$ cat config.mk
export PLATFORM = ihp-sg13g2
export DESIGN_NAME = load_align_unit
export DESIGN_NICKNAME = d
export VERILOG_FILES = /design/src/rtl/lau_pkg.sv /design/src/rtl/lau_extend.sv /design/src/rtl/load_align_unit.sv
export SDC_FILE = /design/constraint.sdc
export NUM_CORES = 1
export LEC_CHECK = 0
export BUFFER_PORTS_ARGS = -buffer_cell sg13g2_buf_2
export CAP_MARGIN = 20
export CELL_PAD_IN_SITES_DETAIL_PLACEMENT = 1
export CELL_PAD_IN_SITES_GLOBAL_PLACEMENT = 2
export CORE_ASPECT_RATIO = 0.6
export CORE_MARGIN = 20
export CORE_UTILIZATION = 34
export CTS_CLUSTER_DIAMETER = 150
export DETAILED_ROUTE_END_ITERATION = 10
export MAX_ROUTING_LAYER = Metal4
export PLACE_DENSITY = 0.78
export SETUP_SLACK_MARGIN = 0.15
export SLEW_MARGIN = 20
export SYNTH_ARGS = -nofsm -noshare
export SYNTH_HDL_FRONTEND = slang
export SYNTH_SLANG_ARGS = --single-unit
$ cat constraint.sdc
create_clock -name I_LAU_clk -period 2 [get_ports I_LAU_clk]
set_input_delay 0.2 -clock I_LAU_clk [delete_from_list [all_inputs] [get_ports I_LAU_clk]]
set_output_delay 0.2 -clock I_LAU_clk [all_outputs]
set_load 0.02 [all_outputs]
$ cat src/rtl/lau_pkg.sv
// Shared definitions for the load alignment path: size encodings,
// FSM state encoding and the access-size helper.
package lau_pkg;

    // Load size encodings, identical to the existing truncate-and-extend encoding
    localparam logic [1:0] SZ_W = 2'b00;
    localparam logic [1:0] SZ_H = 2'b01;
    localparam logic [1:0] SZ_B = 2'b10;
    localparam logic [1:0] SZ_D = 2'b11;

    typedef enum logic [1:0] {
        IDLE = 2'b00,
        RD0  = 2'b01,
        RD1  = 2'b10,
        RSP  = 2'b11
    } lau_state_t;

    // Number of bytes an access touches; a doubleword falls back to a word on 32-bit datapaths
    function automatic logic [3:0] size_to_bytes(input logic [1:0] size, input int data_w);
        case (size)
            SZ_B:    return 4'd1;
            SZ_H:    return 4'd2;
            SZ_D:    return (data_w == 64) ? 4'd8 : 4'd4;
            default: return 4'd4;
        endcase
    endfunction

endpackage

$ cat src/rtl/lau_extend.sv
// Combinational truncate-and-extend: keeps the low 8n bits of an already
// shifted window and fills the upper bits with zeros or the sign bit.
module lau_extend
    import lau_pkg::*;
#(
    parameter int DATA_W = 32
) (
    input  logic [DATA_W-1:0] window,
    input  logic [1:0]        size,
    input  logic              sign,
    output logic [DATA_W-1:0] result
);

    logic [6:0]        nbits;
    logic [DATA_W-1:0] keep_mask;
    logic              msb;

    // Build a keep mask from the access width, pick the sign bit, then merge
    always_comb begin
        nbits     = {size_to_bytes(size, DATA_W), 3'b000};
        keep_mask = ~({DATA_W{1'b1}} << nbits);
        case (size)
            SZ_B:    msb = window[7];
            SZ_H:    msb = window[15];
            SZ_D:    msb = window[DATA_W-1];
            default: msb = window[31];
        endcase
        result = (window & keep_mask) | ({DATA_W{sign & msb}} & ~keep_mask);
    end

endmodule

$ cat src/rtl/load_align_unit.sv
// Load path between the memory stage and the data-memory port. Accepts one
// load at a time, issues one or two word reads (two when the access crosses
// a memory-word boundary), splices and extends the data, and returns it.
module load_align_unit
    import lau_pkg::*;
#(
    parameter int DATA_W      = 32,
    parameter int ADDR_W      = 32,
    parameter bit MISALIGN_EN = 1'b1
) (
    input  logic              I_LAU_clk,
    input  logic              I_LAU_rst_n,
    input  logic              I_LAU_req_valid,
    output logic              O_LAU_req_ready,
    input  logic [ADDR_W-1:0] I_LAU_addr,
    input  logic [1:0]        I_LAU_size,
    input  logic              I_LAU_sign,
    output logic              O_LAU_mem_rd,
    output logic [ADDR_W-1:0] O_LAU_mem_addr,
    input  logic              I_LAU_mem_ack,
    input  logic [DATA_W-1:0] I_LAU_mem_data,
    output logic              O_LAU_rsp_valid,
    input  logic              I_LAU_rsp_ready,
    output logic [DATA_W-1:0] O_LAU_result,
    output logic              O_LAU_misaligned
);

    localparam int BYTES = DATA_W / 8;
    localparam int OFF_W = $clog2(BYTES);

    lau_state_t state, state_nxt;

    logic [OFF_W-1:0]  off_q, off_nxt;
    logic [1:0]        size_q, size_nxt;
    logic              sign_q, sign_nxt;
    logic [DATA_W-1:0] lo_buf, lo_nxt;

    logic              req_ready_nxt;
    logic              mem_rd_nxt;
    logic [ADDR_W-1:0] mem_addr_nxt;
    logic              rsp_valid_nxt;
    logic [DATA_W-1:0] result_nxt;
    logic              misaligned_nxt;

    logic [3:0]          nbytes_in;
    logic [3:0]          nbytes_q;
    logic                in_aligned;
    logic [ADDR_W-1:0]   in_word_addr;
    logic [4:0]          end_q;
    logic                cross_q;
    logic [2*DATA_W-1:0] pair;
    logic [DATA_W-1:0]   window;
    logic [DATA_W-1:0]   ext_result;

    // Address decode for the incoming request and the latched one
    always_comb begin
        nbytes_in    = size_to_bytes(I_LAU_size, DATA_W);
        nbytes_q     = size_to_bytes(size_q, DATA_W);
        in_aligned   = (I_LAU_addr[2:0] & 3'(nbytes_in - 4'd1)) == 3'b000;
        in_word_addr = {I_LAU_addr[ADDR_W-1:OFF_W], {OFF_W{1'b0}}};
        end_q        = 5'(off_q) + 5'(nbytes_q);
        cross_q      = end_q > 5'(BYTES);
    end

    // Splice the returning word (and the low buffer on a second read) and shift the access to bit 0
    always_comb begin
        if (state == RD1) begin
            pair = {I_LAU_mem_data, lo_buf};
        end else begin
            pair = {{DATA_W{1'b0}}, I_LAU_mem_data};
        end
        window = DATA_W'(pair >> {off_q, 3'b000});
    end

    lau_extend #(
        .DATA_W (DATA_W)
    ) u_extend (
        .window (window),
        .size   (size_q),
        .sign   (sign_q),
        .result (ext_result)
    );

    // Next-state and next-output logic; every output is computed here one edge ahead and registered
    always_comb begin
        state_nxt      = state;
        off_nxt        = off_q;
        size_nxt       = size_q;
        sign_nxt       = sign_q;
        lo_nxt         = lo_buf;
        req_ready_nxt  = O_LAU_req_ready;
        mem_rd_nxt     = O_LAU_mem_rd;
        mem_addr_nxt   = O_LAU_mem_addr;
        rsp_valid_nxt  = O_LAU_rsp_valid;
        result_nxt     = O_LAU_result;
        misaligned_nxt = O_LAU_misaligned;
        case (state)
            IDLE: begin
                req_ready_nxt = 1'b1;
                if (I_LAU_req_valid && O_LAU_req_ready) begin
                    req_ready_nxt = 1'b0;
                    off_nxt       = I_LAU_addr[OFF_W-1:0];
                    size_nxt      = I_LAU_size;
                    sign_nxt      = I_LAU_sign;
                    if (!MISALIGN_EN && !in_aligned) begin
                        state_nxt      = RSP;
                        rsp_valid_nxt  = 1'b1;
                        result_nxt     = '0;
                        misaligned_nxt = 1'b1;
                    end else begin
                        state_nxt    = RD0;
                        mem_rd_nxt   = 1'b1;
                        mem_addr_nxt = in_word_addr;
                    end
                end
            end
            RD0: begin
                if (I_LAU_mem_ack) begin
                    lo_nxt = I_LAU_mem_data;
                    if (cross_q) begin
                        state_nxt    = RD1;
                        mem_addr_nxt = O_LAU_mem_addr + ADDR_W'(BYTES);
                    end else begin
                        state_nxt      = RSP;
                        mem_rd_nxt     = 1'b0;
                        rsp_valid_nxt  = 1'b1;
                        result_nxt     = ext_result;
                        misaligned_nxt = 1'b0;
                    end
                end
            end
            RD1: begin
                if (I_LAU_mem_ack) begin
                    state_nxt      = RSP;
                    mem_rd_nxt     = 1'b0;
                    rsp_valid_nxt  = 1'b1;
                    result_nxt     = ext_result;
                    misaligned_nxt = 1'b0;
                end
            end
            RSP: begin
                if (I_LAU_rsp_ready) begin
                    state_nxt     = IDLE;
                    rsp_valid_nxt = 1'b0;
                    req_ready_nxt = 1'b1;
                end
            end
            default: state_nxt = IDLE;
        endcase
    end

    // State register
    always_ff @(posedge I_LAU_clk or negedge I_LAU_rst_n) begin
        if (!I_LAU_rst_n) begin
            state <= IDLE;
        end else begin
            state <= state_nxt;
        end
    end

    // Request latch, low buffer and registered outputs
    always_ff @(posedge I_LAU_clk or negedge I_LAU_rst_n) begin
        if (!I_LAU_rst_n) begin
            off_q            <= '0;
            size_q           <= SZ_W;
            sign_q           <= 1'b0;
            lo_buf           <= '0;
            O_LAU_req_ready  <= 1'b0;
            O_LAU_mem_rd     <= 1'b0;
            O_LAU_mem_addr   <= '0;
            O_LAU_rsp_valid  <= 1'b0;
            O_LAU_result     <= '0;
            O_LAU_misaligned <= 1'b0;
        end else begin
            off_q            <= off_nxt;
            size_q           <= size_nxt;
            sign_q           <= sign_nxt;
            lo_buf           <= lo_nxt;
            O_LAU_req_ready  <= req_ready_nxt;
            O_LAU_mem_rd     <= mem_rd_nxt;
            O_LAU_mem_addr   <= mem_addr_nxt;
            O_LAU_rsp_valid  <= rsp_valid_nxt;
            O_LAU_result     <= result_nxt;
            O_LAU_misaligned <= misaligned_nxt;
        end
    end

endmodule

### After elaboration in Yosys (flattened, before gate mapping)

Index checks and enable logic that the tools add are counted.

* word-level logic and storage cells: 79
* register bits: 107
* memory bits (writable): 0
* bits in latches: 0
* memories: 0
* memory bits (read-only): 0
* bits of input ports: 72
* output and inout bits: 68

* shift-type cells: 2
* mux-type cells: 31
* bitwise logic cells: 6
* multiply operators: 0
* $add $sub $neg: 2
* div/mod/pow operators: 0
* order comparisons: 1
* reductions and logical operators: 15
* equal/unequal tests: 11

Operator list (number)
* 2-to-1 mux 32 bit: 6
* one-hot mux 32 bit (2 select lines): 2
* bitwise AND 32 bit: 2
* 2-to-1 mux 64 bit: 1
* NOT 32 bit: 2
* >> shifter 64 x 5 -> 32 bit: 1
* adder 32 x 3 -> 32 bit, second input constant: 1
* OR 32 bit: 1
* left shift 32 x 6 -> 32 bit, first input constant: 1
* != test 2 bit, second input constant: 6
* AND reduction 4 bit: 3
* 2-to-1 mux 1 bit: 11
* AND reduction 5 bit: 2
* 2-to-1 mux 2 bit: 4
* one-hot mux 2 bit (4 select lines): 1
* == test 2 bit, second input constant: 3
* one-hot mux 1 bit (2 select lines): 3
* one-hot mux 1 bit (3 select lines): 2
* one-hot mux 3 bit (2 select lines): 1
* AND reduction 2 bit: 3
* nonzero test 2 bit: 3
* nonzero test 3 bit: 2
* adder 2 x 4 -> 5 bit: 1
* > comparator 5 x 3 -> 1 bit, second input constant: 1
* other kinds (4): 5

### Depth between registers and ports, before layout

Gate-level depths: netlist (run 1).

* word-level depth: 10
* mapped depth: 10
* mapped depth without buffers: 6

### Hierarchy

Synthesis (run 1) repeated with hierarchy kept, for this count alone.

* cells, all modules: 707
* area, all modules: 12243.8 sq um

By module, submodules not included
* load_align_unit: cells each 627, area an instance 11424.3 sq um, instances 1, sequential area each 5094.8 sq um
* lau_extend: cells each 80, area an instance 819.5 sq um, instances 1, sequential area each 0.0 sq um

### Least setup slack after synthesis (run 1)

No wires, ideal clock.

* path type: reg2reg
* start: register O_LAU_mem_addr[11]
* end: register O_LAU_mem_addr[31]
* required time: 1.873 ns
* stages on the path, launching flop included: 9
* path slack: 0.505 ns
* arrival time: 1.367 ns
* path buffers: 2
* clock period less this slack: 1.495 ns
* setup time: 0.127 ns
* cells stage by stage: dfrbpq_1 -> buf_8 -> nand4_1 -> nor4_2 -> and4_1 -> buf_8 -> nand4_1 -> a21o_1 -> a22oi_1

* cells in the longest elaborated chain, start to end: 4

Ends and longest elaborated chain
* start: declaration: RTL line load_align_unit.sv:19 `output logic [ADDR_W-1:0] O_LAU_mem_addr,`
* start signal: assignment: RTL line load_align_unit.sv:181 `O_LAU_mem_addr <= mem_addr_nxt;`
* adder 32 x 3 -> 32 bit: RTL line load_align_unit.sv:122 `mem_addr_nxt = O_LAU_mem_addr + ADDR_W'(BYTES);`
* 2-to-1 mux 32 bit: RTL line load_align_unit.sv:120 `if (cross_q) begin`
* 2-to-1 mux 32 bit: RTL line load_align_unit.sv:118 `if (I_LAU_mem_ack) begin`
* one-hot mux 32 bit (2 select lines): RTL line load_align_unit.sv:97 `case (state)`

No other way between the ends. The select of a mux whose other input is x is not followed.
A chain may end at the register's enable or synchronous reset.

### Worst setup path in the final report (run 1)

* start: register O_LAU_mem_addr[11]
* end: register O_LAU_mem_addr[21]

The elaborated chain is that of the path after synthesis.

==> reports/qor.yml, run 1 <==
wl_metal4_um: 173
startpoint_type: "flip-flop"
die_y_um: 181
yosys-top-cells-count: "dfrbpq_1, mux2_1, o21ai_1"
start_util: 0.352
rr_endpoint: "O_LAU_mem_addr[21]"
track_usage: 0.112
finalCriticalPeriod_ns: 1.69
cts.htree.levels: 4
instances_no_fill: 835
num_rows: 36
io_buffers: 136
cts-root-buf: "buf_8"
drtAntennaViolNets: 0
slew_headroom: 0.788
core_sq_um: 31900
cp.arrival_ns: 1.87
wl_per_cell_um: 37.1
synthCells: 642
final_layout_size_suffix_gt1_frac: 0.196
path_max_fanout: 8
rsz0062_at_grt: "true"
grt_pass1_wl_um: 46100
vias: 5516
yosysUniqueCellTypes: 28
crit_chain: "nand4_1, nor4_2, buf_1, and2_1, nand2_1, o21ai_1, a21oi_1"
drv_slew: 0
grt_max_degree: 17
hold_viol_final: 0
dieArea_sq_um: 49700
vdd_drop_max_mv: 7.06
worstSetupEndpoint: "O_LAU_mem_addr[21]"
drt_pass1_iterations: 4
routabilityCongestion: 0.609
max_freq_mhz: 591
io_pins: 140
synth_top_area_cell: "dfrbpq_1"
synthFlopType: "dfrbpq_1"
via_per_inst: 6.61
violations: "fanout limit"
finalSetupViolCount: 0
nNetsFinal: 901
worstMarginPinSlew_ns: 0.532
total_power_mw: 11.1
yosys-top-cells-area: "dfrbpq_1, mux2_1, o21ai_1"
utilization: 0.422
drcViolationCount: 0
crit_path_top_delay_cell: "dfrbpq_1"
reg2reg_depth: 7
synth.avg_cell_area_sq_um: 17.5
overflow: 0
required_ns: 2.17
antenna_found_initial: 0
cts_tree: "built"
cts_hold_buffers: 0
finalSetupTns_ns: 0
tap_cells: 0
finalClockSkew_ns: 0.00873
max_stage_delay_ns: 0.26
dp.cells: 805
maxCapViolCount: 0
cts_sinks: 104
outcome: "complete, but fails checks"
clk_path_buf_depth: 2
place_area_sq_um: 12600
synth_warnings: 1
wl_metal2_um: 15500
cts_inserted_buffers: 17
nFillCells: 2186
rrSetupSlack_ns: 0.31
die_w_um: 275
antenna_cells: 0
area_growth_pct: 19.7
critPathKind: "reg -> reg"
fin_area_sq_um: 13500
grt_pass1_vias: 6124
clk_latency_ns: 0.30
yosysMostFrequentCell: "dfrbpq_1"
hp-class: "in -> reg"
clkSlewWorstSetupHoldPaths_ns: 0.03
place_hpwl_um: 25500
drv_fanout: 1
drt_iter0_markers: 267
synth_seq_cells: 104
synth_area_sq_um: 11300
wl_metal3_um: 15300
power_density_nw_per_um2: 822
p_leak_nw: 1160
ys_seq_area_frac: 0.453
yosysTopAreaCellShare: 0.453
routed_wl_um: 31000
timing.final.crit_share: 0.846
r2r_start: "O_LAU_mem_addr[11]"
cp-startpoint: "O_LAU_mem_addr[11]"
critPathCaptureType: "flip-flop"
-- how the worst min path moves through the flow --
stage | startpoint | endpoint | slack [ns] | depth (start not counted)
finish | I_LAU_sign | sign_q | 0.09 | 2
detailed placement | O_LAU_result[17] | O_LAU_result[17] | 0.28 | 2
global placement | O_LAU_result[22] | O_LAU_result[22] | 0.28 | 2
CTS | I_LAU_sign | sign_q | 0.06 | 2
global route | I_LAU_sign | sign_q | 0.07 | 2
floorplan | I_LAU_rst_n | O_LAU_mem_addr[10] | 0.30 | 0
-- flip-flops by register name, summed over array words and instances (netlist names) --
name             count
O_LAU_req_ready      1
O_LAU_rsp_valid      1
sign_q               1
state                2
lo_buf              32
size_q               2
off_q                2
O_LAU_mem_addr      30
O_LAU_result        32
O_LAU_mem_rd         1
-- critical path, delay by kind of cell, from the launching register on --
kind            cells  cell delay [ns]
compound gates      2             0.26
simple gates        4             0.84
buf+inv             1             0.22
flops               1             0.26
-- cell type report --
| type | instances | area (sq um) | area share |
|---|---|---|---|
| multi-input combinational | 456 | 5540 | 0.411 |
| timing repair buffer | 225 | 1910 | 0.142 |
| sequential | 104 | 5090 | 0.378 |
| inverter | 22 | 120 | 0.00889 |
| clock inverter | 8 | 43.5 | 0.00323 |
| tie | 3 | 21.8 | 0.00162 |
| clock buffer | 17 | 749 | 0.0556 |
-- per-stage QoR --
| step | hold slack, ns | setup slack [ns] |
|---|---|---|
| 2_1_floorplan | 0.296 | 0.505 |
| 3_3_place_gp | 0.278 | 0.268 |
| 3_5_place_dp | 0.280 | 0.178 |
| 4_1_cts | 0.0644 | 0.165 |
| 5_1_grt | 0.0713 | 0.112 |
| 6_report | 0.0930 | 0.308 |
-- power by group --
group          switching (mW)  internal (mW)
Clock                   0.640           1.21
Combinational            2.54           2.02
Sequential              0.500           4.16
Total                    3.68           7.40
-- cells by family (layout without fill, tap and decap cells) --
| kind of cell | count (synthesis) | count (layout) | share of synthesized area |
|---|---|---|---|
| AO/OA/AOI/OAI | 180 | 180 | 0.159 |
| buffers and inverters | 81 | 272 | 0.0551 |
| flip-flops | 104 | 104 | 0.453 |
| multiplexers | 109 | 109 | 0.202 |
| other | 1 | 3 | 0.000645 |
| AND/OR/NAND/NOR | 167 | 167 | 0.130 |
-- repair_timing --
action                                  4_1_cts  5_1_grt
setup buffers                                 0        5
gates resized for setup                       0        1
endpoints found under the setup margin        0       21
-- per-layer routing --
layer	up-vias	part of all wire	global-route usage
Metal2	2669	0.50	0.183
Metal1	2796	-	-
Metal3	51	0.49	0.143
Metal4	0	0.0056	0.0000862
Metal5	-	0	-
-- cells in the final DEF (no fill, tap or decap), types with 3 or more instances in the layout --
| cell | synthesis | routed |
|---|---|---|
| buf_2 | 18 | 144 |
| dfrbpq_1 | 104 | 104 |
| mux2_1 | 94 | 94 |
| buf_1 | 38 | 80 |
| o21ai_1 | 71 | 71 |
| nand2_1 | 61 | 61 |
| a21oi_1 | 58 | 58 |
| inv_1 | 22 | 30 |
| a22oi_1 | 29 | 29 |
| and2_1 | 22 | 22 |
| nand2b_1 | 17 | 17 |
| buf_16 | 0 | 16 |
| mux4_1 | 15 | 15 |
| nor2_1 | 15 | 15 |
| a221oi_1 | 12 | 12 |
| nand3_1 | 12 | 12 |
| nand4_1 | 11 | 11 |
| a21o_1 | 10 | 10 |
| nor2b_1 | 8 | 7 |
| and3_1 | 6 | 6 |
| nor3_1 | 5 | 5 |
| and4_1 | 4 | 4 |
| tielo | 1 | 3 |
Note: power is estimated with default switching activity, not from simulation.
==> run 2: changes to the inputs <==
--- a/config.mk
+++ b/config.mk
@@ -5,17 +5,18 @@
 export SDC_FILE = /design/constraint.sdc
 export NUM_CORES = 1
 export LEC_CHECK = 0
+export ABC_AREA = 1
 export BUFFER_PORTS_ARGS = -buffer_cell sg13g2_buf_2
 export CAP_MARGIN = 20
 export CELL_PAD_IN_SITES_DETAIL_PLACEMENT = 1
 export CELL_PAD_IN_SITES_GLOBAL_PLACEMENT = 2
 export CORE_ASPECT_RATIO = 0.6
 export CORE_MARGIN = 20
-export CORE_UTILIZATION = 34
+export CORE_UTILIZATION = 31
 export CTS_CLUSTER_DIAMETER = 150
 export DETAILED_ROUTE_END_ITERATION = 10
 export MAX_ROUTING_LAYER = Metal4
-export PLACE_DENSITY = 0.78
+export PLACE_DENSITY = 0.8
 export SETUP_SLACK_MARGIN = 0.15
 export SLEW_MARGIN = 20
 export SYNTH_ARGS = -nofsm -noshare
==> constraint.sdc (replaced) <==
create_clock -name I_LAU_clk -period 1.4 [get_ports I_LAU_clk]
set_input_delay 0.14 -clock I_LAU_clk [delete_from_list [all_inputs] [get_ports I_LAU_clk]]
set_output_delay 0.14 -clock I_LAU_clk [all_outputs]
set_load 0.02 [all_outputs]
==> run 2 against run 1 <==
The run ends with fanout limit, setup timing unresolved. Design area up 13%. Global-route usage down 0.15 points. Critical path type unchanged. Die area up 4.8%. Routed wire length up 3.1%. Largest cell class is now registers. Fmax down 20%.
==> reports/qor.yml, run 2 <==
dieArea_sq_um: 52100  # was 49700 sq um
vdd_drop_max_mv: 21.5  # was 7.06 mV
internal_power_mw: 11.3  # was 7.40 mW
start_util: 0.322  # was 0.352
rsz0062_at_grt: "true"  # unchanged
fin_area_sq_um: 15300  # was 13500 sq um
track_usage: 0.110  # was 0.112
yosysUniqueCellTypes: 22  # was 28
clk_path_buf_depth: 2  # unchanged
routabilityCongestion: 0.657  # was 0.609
wl_metal4_um: 223  # was 173 um
cp_num_buf_inv: 4  # was 1
yosys-top-cells-count: "o21ai_1, nand2_1, inv_1"  # was dfrbpq_1, mux2_1, o21ai_1
drt_pass1_iterations: 4  # unchanged
sw_frac_of_total: 0.347  # was 0.332
io_pins: 140  # unchanged
r2r_start: "O_LAU_mem_addr[4]"  # was O_LAU_mem_addr[11]
clk_latency_ns: 0.30  # about the same
critPathCaptureType: "flip-flop"  # unchanged
final_common_cell: "buf_2"  # unchanged
critPathKind: "reg -> reg"  # unchanged
drv_fanout: 1  # unchanged
io_buffers: 136  # unchanged
synth.avg_cell_area_sq_um: 13.7  # was 17.5 sq um
max_freq_mhz: 470  # was 591 MHz
p_leak_nw: 1150  # was 1160 nW
hp-class: "in -> reg"  # unchanged
yosys-top-cells-area: "dfrbpq_1, o21ai_1, nand2_1"  # was dfrbpq_1, mux2_1, o21ai_1
finalSetupViolCount: 45  # was 0
place_area_sq_um: 13400  # was 12600 sq um
finalClockSkew_ns: 0.00634  # was 0.00873 ns
timing.final.crit_share: 1.52  # was 0.846
min_to: "O_LAU_mem_addr[7]"  # was sign_q
power_frac_clock: 0.158  # was 0.167
synth_warnings: 1  # unchanged
power_frac_comb: 0.453  # was 0.412
antenna_found_initial: 0  # unchanged
total_power_mw: 17.4  # was 11.1 mW
rr_endpoint: "O_LAU_mem_addr[28]"  # was O_LAU_mem_addr[21]
crit_chain: "inv_4, nor3_2, nand4_1, nor3_2, nand4_1, buf_2, nor3_2, nand4_1, nor3_2, nand4_1, buf_4, nor3_2, buf_8, nand2_2, xnor2_1, nor2_1, o21ai_1"  # was nand4_1, nor4_2, buf_1, and2_1, nand2_1, o21ai_1, a21oi_1
final_layout_size_suffix_gt1_frac: 0.274  # was 0.196
cts_sinks: 104  # unchanged
grt_pass1_vias: 6934  # was 6124
drcViolationCount: 0  # unchanged
grt_max_degree: 17  # unchanged
tap_cells: 0  # unchanged
via_per_inst: 5.59  # was 6.61
cts_tree: "built"  # unchanged
antenna_cells: 0  # unchanged
whs_path_depth: 3  # was 2
overflow: 0  # unchanged
core_sq_um: 33800  # was 31900 sq um
synth_top_area_cell: "dfrbpq_1"  # unchanged
cts_inserted_buffers: 17  # unchanged
critical_path.top_delay_family: "simple AND/OR/NAND/NOR gates"  # unchanged
hold_start: "I_LAU_addr[7]"  # was I_LAU_sign
maxCapViolCount: 0  # unchanged
reg2reg_depth: 17  # was 7
cts-root-buf: "buf_8"  # unchanged
reg.largest.list: "O_LAU_result: 32 flops, lo_buf: 32 flops, O_LAU_mem_addr: 30 flops"  # unchanged
required_ns: 1.58  # was 2.17 ns
drtAntennaViolNets: 0  # unchanged
slew_headroom: 0.883  # was 0.788
wl_metal3_um: 15300  # about the same
drt_iter0_markers: 236  # was 267
p_seq_frac: 0.389  # was 0.421
fin_ws_ns: -0.726  # was 0.308 ns
switchingPower_mw: 6.02  # was 3.68 mW
drv_slew: 0  # unchanged
power_density_nw_per_um2: 1140  # was 822 nW/um^2
num_rows: 37  # was 36
max_stage_delay_ns: 0.20  # was 0.26 ns
yosysMostFrequentCell: "o21ai_1"  # was dfrbpq_1
routed_wl_um: 31900  # was 31000 um
synth_area_sq_um: 10900  # was 11300 sq um
wl_per_cell_um: 28.2  # was 37.1 um
yosysTopAreaCellShare: 0.469  # was 0.453
pre_cts_slack_ns: -0.767  # was 0.178 ns
die_y_um: 185  # was 181 um
synthFlopType: "dfrbpq_1"  # unchanged
hold_viol_final: 0  # unchanged
area_growth_pct: 40.5  # was 19.7%
grt_pass1_wl_um: 47800  # was 46100 um
rrSetupSlack_ns: -0.73  # was 0.31 ns
die_w_um: 282  # was 275 um
outcome: "complete, but fails checks"  # unchanged
worstMarginPinSlew_ns: 0.293  # was 0.532 ns
ys_seq_area_frac: 0.469  # was 0.453
startpoint_type: "flip-flop"  # unchanged
synth_seq_cells: 104  # unchanged
cts.htree.levels: 4  # unchanged
wl_metal2_um: 16400  # was 15500 um
cp.arrival_ns: 2.30  # was 1.87 ns
synthCells: 793  # was 642
clkSlewWorstSetupHoldPaths_ns: 0.03  # about the same
nNetsFinal: 1190  # was 901
most-common-layout-cells: "buf_2, o21ai_1, buf_1"  # was buf_2, dfrbpq_1, mux2_1
timing.critical_path.mode_cell: "nor3_2"
finalCriticalPeriod_ns: 2.13  # was 1.69 ns
place_hpwl_um: 25700  # was 25500 um
path_max_fanout: 6  # was 8
vias: 6324  # was 5516
violations: "fanout limit, setup timing"  # was fanout limit
crit_path_top_delay_cell: "dfrbpq_2"  # was dfrbpq_1
[run 2: changes by cell type after synthesis, moves of 13 or more]
cell	previous run	this run
nand2_1	61	142
and2_1	22	9
mux4_1	15	0
buf_2	18	0
mux2_1	94	11
o21ai_1	71	153
a21oi_1	58	76
inv_1	22	114
nor2_1	15	34
[run 2: repair_timing]
| action | CTS | global route |
|---|---|---|
| gates resized for setup | 57 | 59 |
| pin swaps | 19 | 25 |
| endpoints found under the setup margin | 67 | 62 |
| setup buffers | 17 | 21 |
| endpoints found under the hold margin | 3 | 0 |
| hold buffers | 3 | 0 |
[run 2: worst reg2reg max path, stage by stage, from the launching register on]
cell      delay (ns)
dfrbpq_2        0.20
inv_4           0.03
nor3_2          0.10
nand4_1         0.16
nor3_2          0.15
nand4_1         0.13
buf_2           0.12
nor3_2          0.09
nand4_1         0.17
nor3_2          0.12
nand4_1         0.12
buf_4           0.12
nor3_2          0.12
buf_8           0.11
nand2_2         0.05
xnor2_1         0.10
nor2_1          0.07
o21ai_1         0.06
[run 2: through the flow]
stage / setup TNS [ns] / util / hold slack [ns] / std cells
detailed placement: -10.79 / 0.397 / 0.280 / 1058
floorplan: -8.05 / - / 0.237 / 795
global route: -17.50 / 0.452 / 0.00133 / 1131
CTS: -10.83 / 0.438 / 0.00238 / 1110
finish: -11.09 / 0.452 / 0.0296 / 1131
global placement: -8.49 / 0.397 / 0.277 / 1058
[run 2: routing by layer]
layer / GRT usage / up-vias / share of wire
Metal5: - / - / 0
Metal4: 0 / 0 / 0.0070
Metal3: 0.141 / 42 / 0.48
Metal2: 0.179 / 2907 / 0.51
Metal1: - / 3375 / -
[run 2: area by class of cell]
class	instances	area [sq um]
inverters	114	664
repair buffers	355	3630
clock buffers	24	800
tie cells	3	21.8
multi-input cells	523	4990
fillers	2451	18500
flip-flops and latches	104	5110
clock inverters	8	43.5
[run 2: cells by family after synthesis]
logic type | synth area share
and+or+nand+nor | 0.157
muxes | 0.0184
AOI/OAI and AO/OA | 0.253
DFF | 0.469
buffers and inverters | 0.0919
other | 0.000668
xor gates and xnor gates | 0.00936
[run 2: power by group through the flow]
stage	Combinational [mW]	Clock, mW	Sequential (mW)
global placement	6.75	0	6.75
floorplan	3.52	0	7.10
detailed placement	6.90	0	6.76
finish	7.86	2.75	6.76
CTS	7.39	2.80	6.75
global route	8.63	2.91	6.89
[run 2: how the worst max path moves through the flow]
stage                       from                  to  cells after the start  slack, ns
5_1_grt        O_LAU_mem_addr[4]  O_LAU_mem_addr[28]                     17      -0.92
4_1_cts        O_LAU_mem_addr[3]  O_LAU_mem_addr[28]                     17      -0.73
2_1_floorplan  O_LAU_mem_addr[3]  O_LAU_mem_addr[28]                     14      -0.82
3_5_place_dp   O_LAU_mem_addr[4]  O_LAU_mem_addr[28]                     16      -0.77
6_report       O_LAU_mem_addr[4]  O_LAU_mem_addr[28]                     17      -0.73
3_3_place_gp   O_LAU_mem_addr[4]  O_LAU_mem_addr[28]                     16      -0.65
==> run 3: changes to the inputs <==
--- a/config.mk
+++ b/config.mk
@@ -5,18 +5,18 @@
 export SDC_FILE = /design/constraint.sdc
 export NUM_CORES = 1
 export LEC_CHECK = 0
-export ABC_AREA = 1
 export BUFFER_PORTS_ARGS = -buffer_cell sg13g2_buf_2
 export CAP_MARGIN = 20
 export CELL_PAD_IN_SITES_DETAIL_PLACEMENT = 1
 export CELL_PAD_IN_SITES_GLOBAL_PLACEMENT = 2
 export CORE_ASPECT_RATIO = 0.6
 export CORE_MARGIN = 20
-export CORE_UTILIZATION = 31
+export CORE_UTILIZATION = 34
 export CTS_CLUSTER_DIAMETER = 150
 export DETAILED_ROUTE_END_ITERATION = 10
+export GPL_TIMING_DRIVEN = 0
 export MAX_ROUTING_LAYER = Metal4
-export PLACE_DENSITY = 0.8
+export PLACE_DENSITY = 0.81
 export SETUP_SLACK_MARGIN = 0.15
 export SLEW_MARGIN = 20
 export SYNTH_ARGS = -nofsm -noshare
==> run 3 against run 2 <==
Worst setup slack better by 0.47 ns. Clock skew up 0.0039 ns. Design area grew 5.1%. First-iteration DRC count up 73%. Power is 8.9% higher. The run still ends with fanout limit, setup timing unresolved.
==> reports/qor.yml, run 3 (synthesis gave the netlist of run 1 again) <==
place_area_sq_um: 13000  # was 13400 sq um
cts_sinks: 104  # unchanged
dieArea_sq_um: 49700  # was 52100 sq um
startpoint_type: "flip-flop"  # unchanged
routed_wl_um: 38800  # was 31900 um
io_pins: 140  # unchanged
max_freq_mhz: 603  # was 470 MHz
required_ns: 1.58  # about the same
final_layout_size_suffix_gt1_frac: 0.339  # was 0.274
multi_input_area_sq_um: 5740  # was 4990 sq um
start_util: 0.352  # was 0.322
hold-worst-slack_ns: 0.0265  # was 0.0296 ns
die_w_um: 275  # was 282 um
num_rows: 36  # was 37
via_per_inst: 6.66  # was 5.59
finalSetupViolCount: 51  # was 45
dp.cells: 838  # was 1058
rrSetupSlack_ns: -0.26  # was -0.73 ns
timing.final.crit_share: 1.18  # was 1.52
wl_per_cell_um: 40.2  # was 28.2 um
die_y_um: 181  # was 185 um
vdd_drop_max_mv: 18.7  # was 21.5 mV
area_growth_pct: 42.5  # was 40.5%
antenna_cells: 0  # unchanged
reg.largest.list: "O_LAU_result: 32 flops, lo_buf: 32 flops, O_LAU_mem_addr: 30 flops"  # unchanged
drv_slew: 0  # unchanged
grt_max_degree: 17  # unchanged
fin_ws_ns: -0.258  # was -0.726 ns
p_leak_nw: 1050  # was 1150 nW
outcome: "complete, but fails checks"  # unchanged
drt_pass1_iterations: 4  # unchanged
cts.htree.levels: 4  # unchanged
io_buffers: 136  # unchanged
core_sq_um: 31900  # was 33800 sq um
track_usage: 0.137  # was 0.110
overflow: 0  # unchanged
clkSlewWorstSetupHoldPaths_ns: 0.03  # about the same
place_hpwl_um: 29200  # was 25700 um
slew_headroom: 0.817  # was 0.883
cts-root-buf: "buf_8"  # unchanged
vias: 6425  # was 6324
clk_latency_ns: 0.31  # was 0.30 ns
drtAntennaViolNets: 0  # unchanged
rsz0062_at_grt: "true"  # unchanged
critPathKind: "reg -> reg"  # unchanged
clk_path_buf_depth: 2  # unchanged
worstMarginPinSlew_ns: 0.459  # was 0.293 ns
most-common-layout-cells: "buf_2, buf_1, dfrbpq_1"  # was buf_2, o21ai_1, buf_1
cts_hold_buffers: 0  # was 3
nNetsFinal: 1024  # was 1190
hp-class: "in -> reg"  # unchanged
path_max_fanout: 7  # was 6
regArea_sq_um: 5110  # about the same
maxCapViolCount: 0  # unchanged
grt_pass1_vias: 6744  # was 6934
drt_iter0_markers: 409  # was 236
drv_fanout: 1  # unchanged
finalClockSkew_ns: 0.0102  # was 0.00634 ns
drcViolationCount: 0  # unchanged
grt_pass1_wl_um: 55300  # was 47800 um
antenna_found_initial: 0  # unchanged
critPathCaptureType: "flip-flop"  # unchanged
violations: "fanout limit, setup timing"  # unchanged
cts_tree: "built"  # unchanged
cp.arrival_ns: 1.84  # was 2.30 ns
power_density_nw_per_um2: 1180  # was 1140 nW/um^2
hold_viol_final: 0  # unchanged
fin_area_sq_um: 16000  # was 15300 sq um
tap_cells: 0  # unchanged
routabilityCongestion: 0.619  # was 0.657
instances_no_fill: 965  # was 1131
final_common_cell: "buf_2"  # unchanged
cts_inserted_buffers: 17  # unchanged
finalCriticalPeriod_ns: 1.66  # was 2.13 ns
nFillCells: 2091  # was 2451
==> run 3: area by class of cell <==
type | instances | area share
timing repair buffer | 289 | 0.207
buffer | 59 | 0.0541
inverter | 22 | 0.00803
sequential | 104 | 0.319
clock buffer | 24 | 0.0499
tie | 3 | 0.00136
clock inverter | 8 | 0.00271
multi-input combinational | 456 | 0.358
==> run 3: worst paths after layout <==
| check | startpoint | to | cells after the start |
|---|---|---|---|
| max | state[1] | O_LAU_result[8] | 12 |
| min | I_LAU_addr[1] | off_q[1] | 3 |
| max reg2reg | state[1] | O_LAU_result[8] | 12 |
| min reg2reg | O_LAU_result[22] | O_LAU_result[22] | 2 |
| max in group asynchronous | I_LAU_rst_n | O_LAU_result[8] | 5 |
| min in group asynchronous | I_LAU_rst_n | sign_q | 2 |
==> run 3: power by group <==
part           total (mW)  internal (mW)  switching, mW
clock network        2.75           1.79          0.960
registers            6.66           5.98          0.690
logic                9.49           4.73           4.77
==> run 3: worst max-delay path: stages, from the launching register on <==
cell and delay, ns:
dfrbpq_1 0.18, buf_2 0.12, nor2b_1 0.11, buf_2 0.10, buf_8 0.08, buf_16 0.07, buf_16 0.07, buf_16 0.07
mux2_2 0.21, buf_2 0.11, mux4_1 0.24, a22oi_1 0.11, nand2_1 0.07
==> run 3: per-stage QoR <==
stage                      util  total power, mW  setup TNS, ns  setup WS [ns]
final                     0.502             18.9          -6.77         -0.258
after CTS                 0.473             17.9          -4.74         -0.189
after detailed placement  0.408             13.9         -41.92         -0.889
after global routing      0.502             19.7         -10.62         -0.298
after floorplan               -             11.1        -0.0161        -0.0161
after global placement    0.395             13.3         -42.32         -0.496
==> run 3: routing by layer <==
layer / wire [um] / vias to the layer above / share of wire / global-route usage
Metal1: - / 3054 / - / -
Metal2: 19200 / 3169 / 0.50 / 0.228
Metal3: 18400 / 202 / 0.48 / 0.172
Metal4: 1150 / 0 / 0.030 / 0.000604
Metal5: 0 / - / 0 / -
==> run 3: what timing repair did <==
action	in CTS	in global routing
resized for setup	154	73
setup endpoints to repair	102	88
pin swaps	48	37
setup buffers	48	47
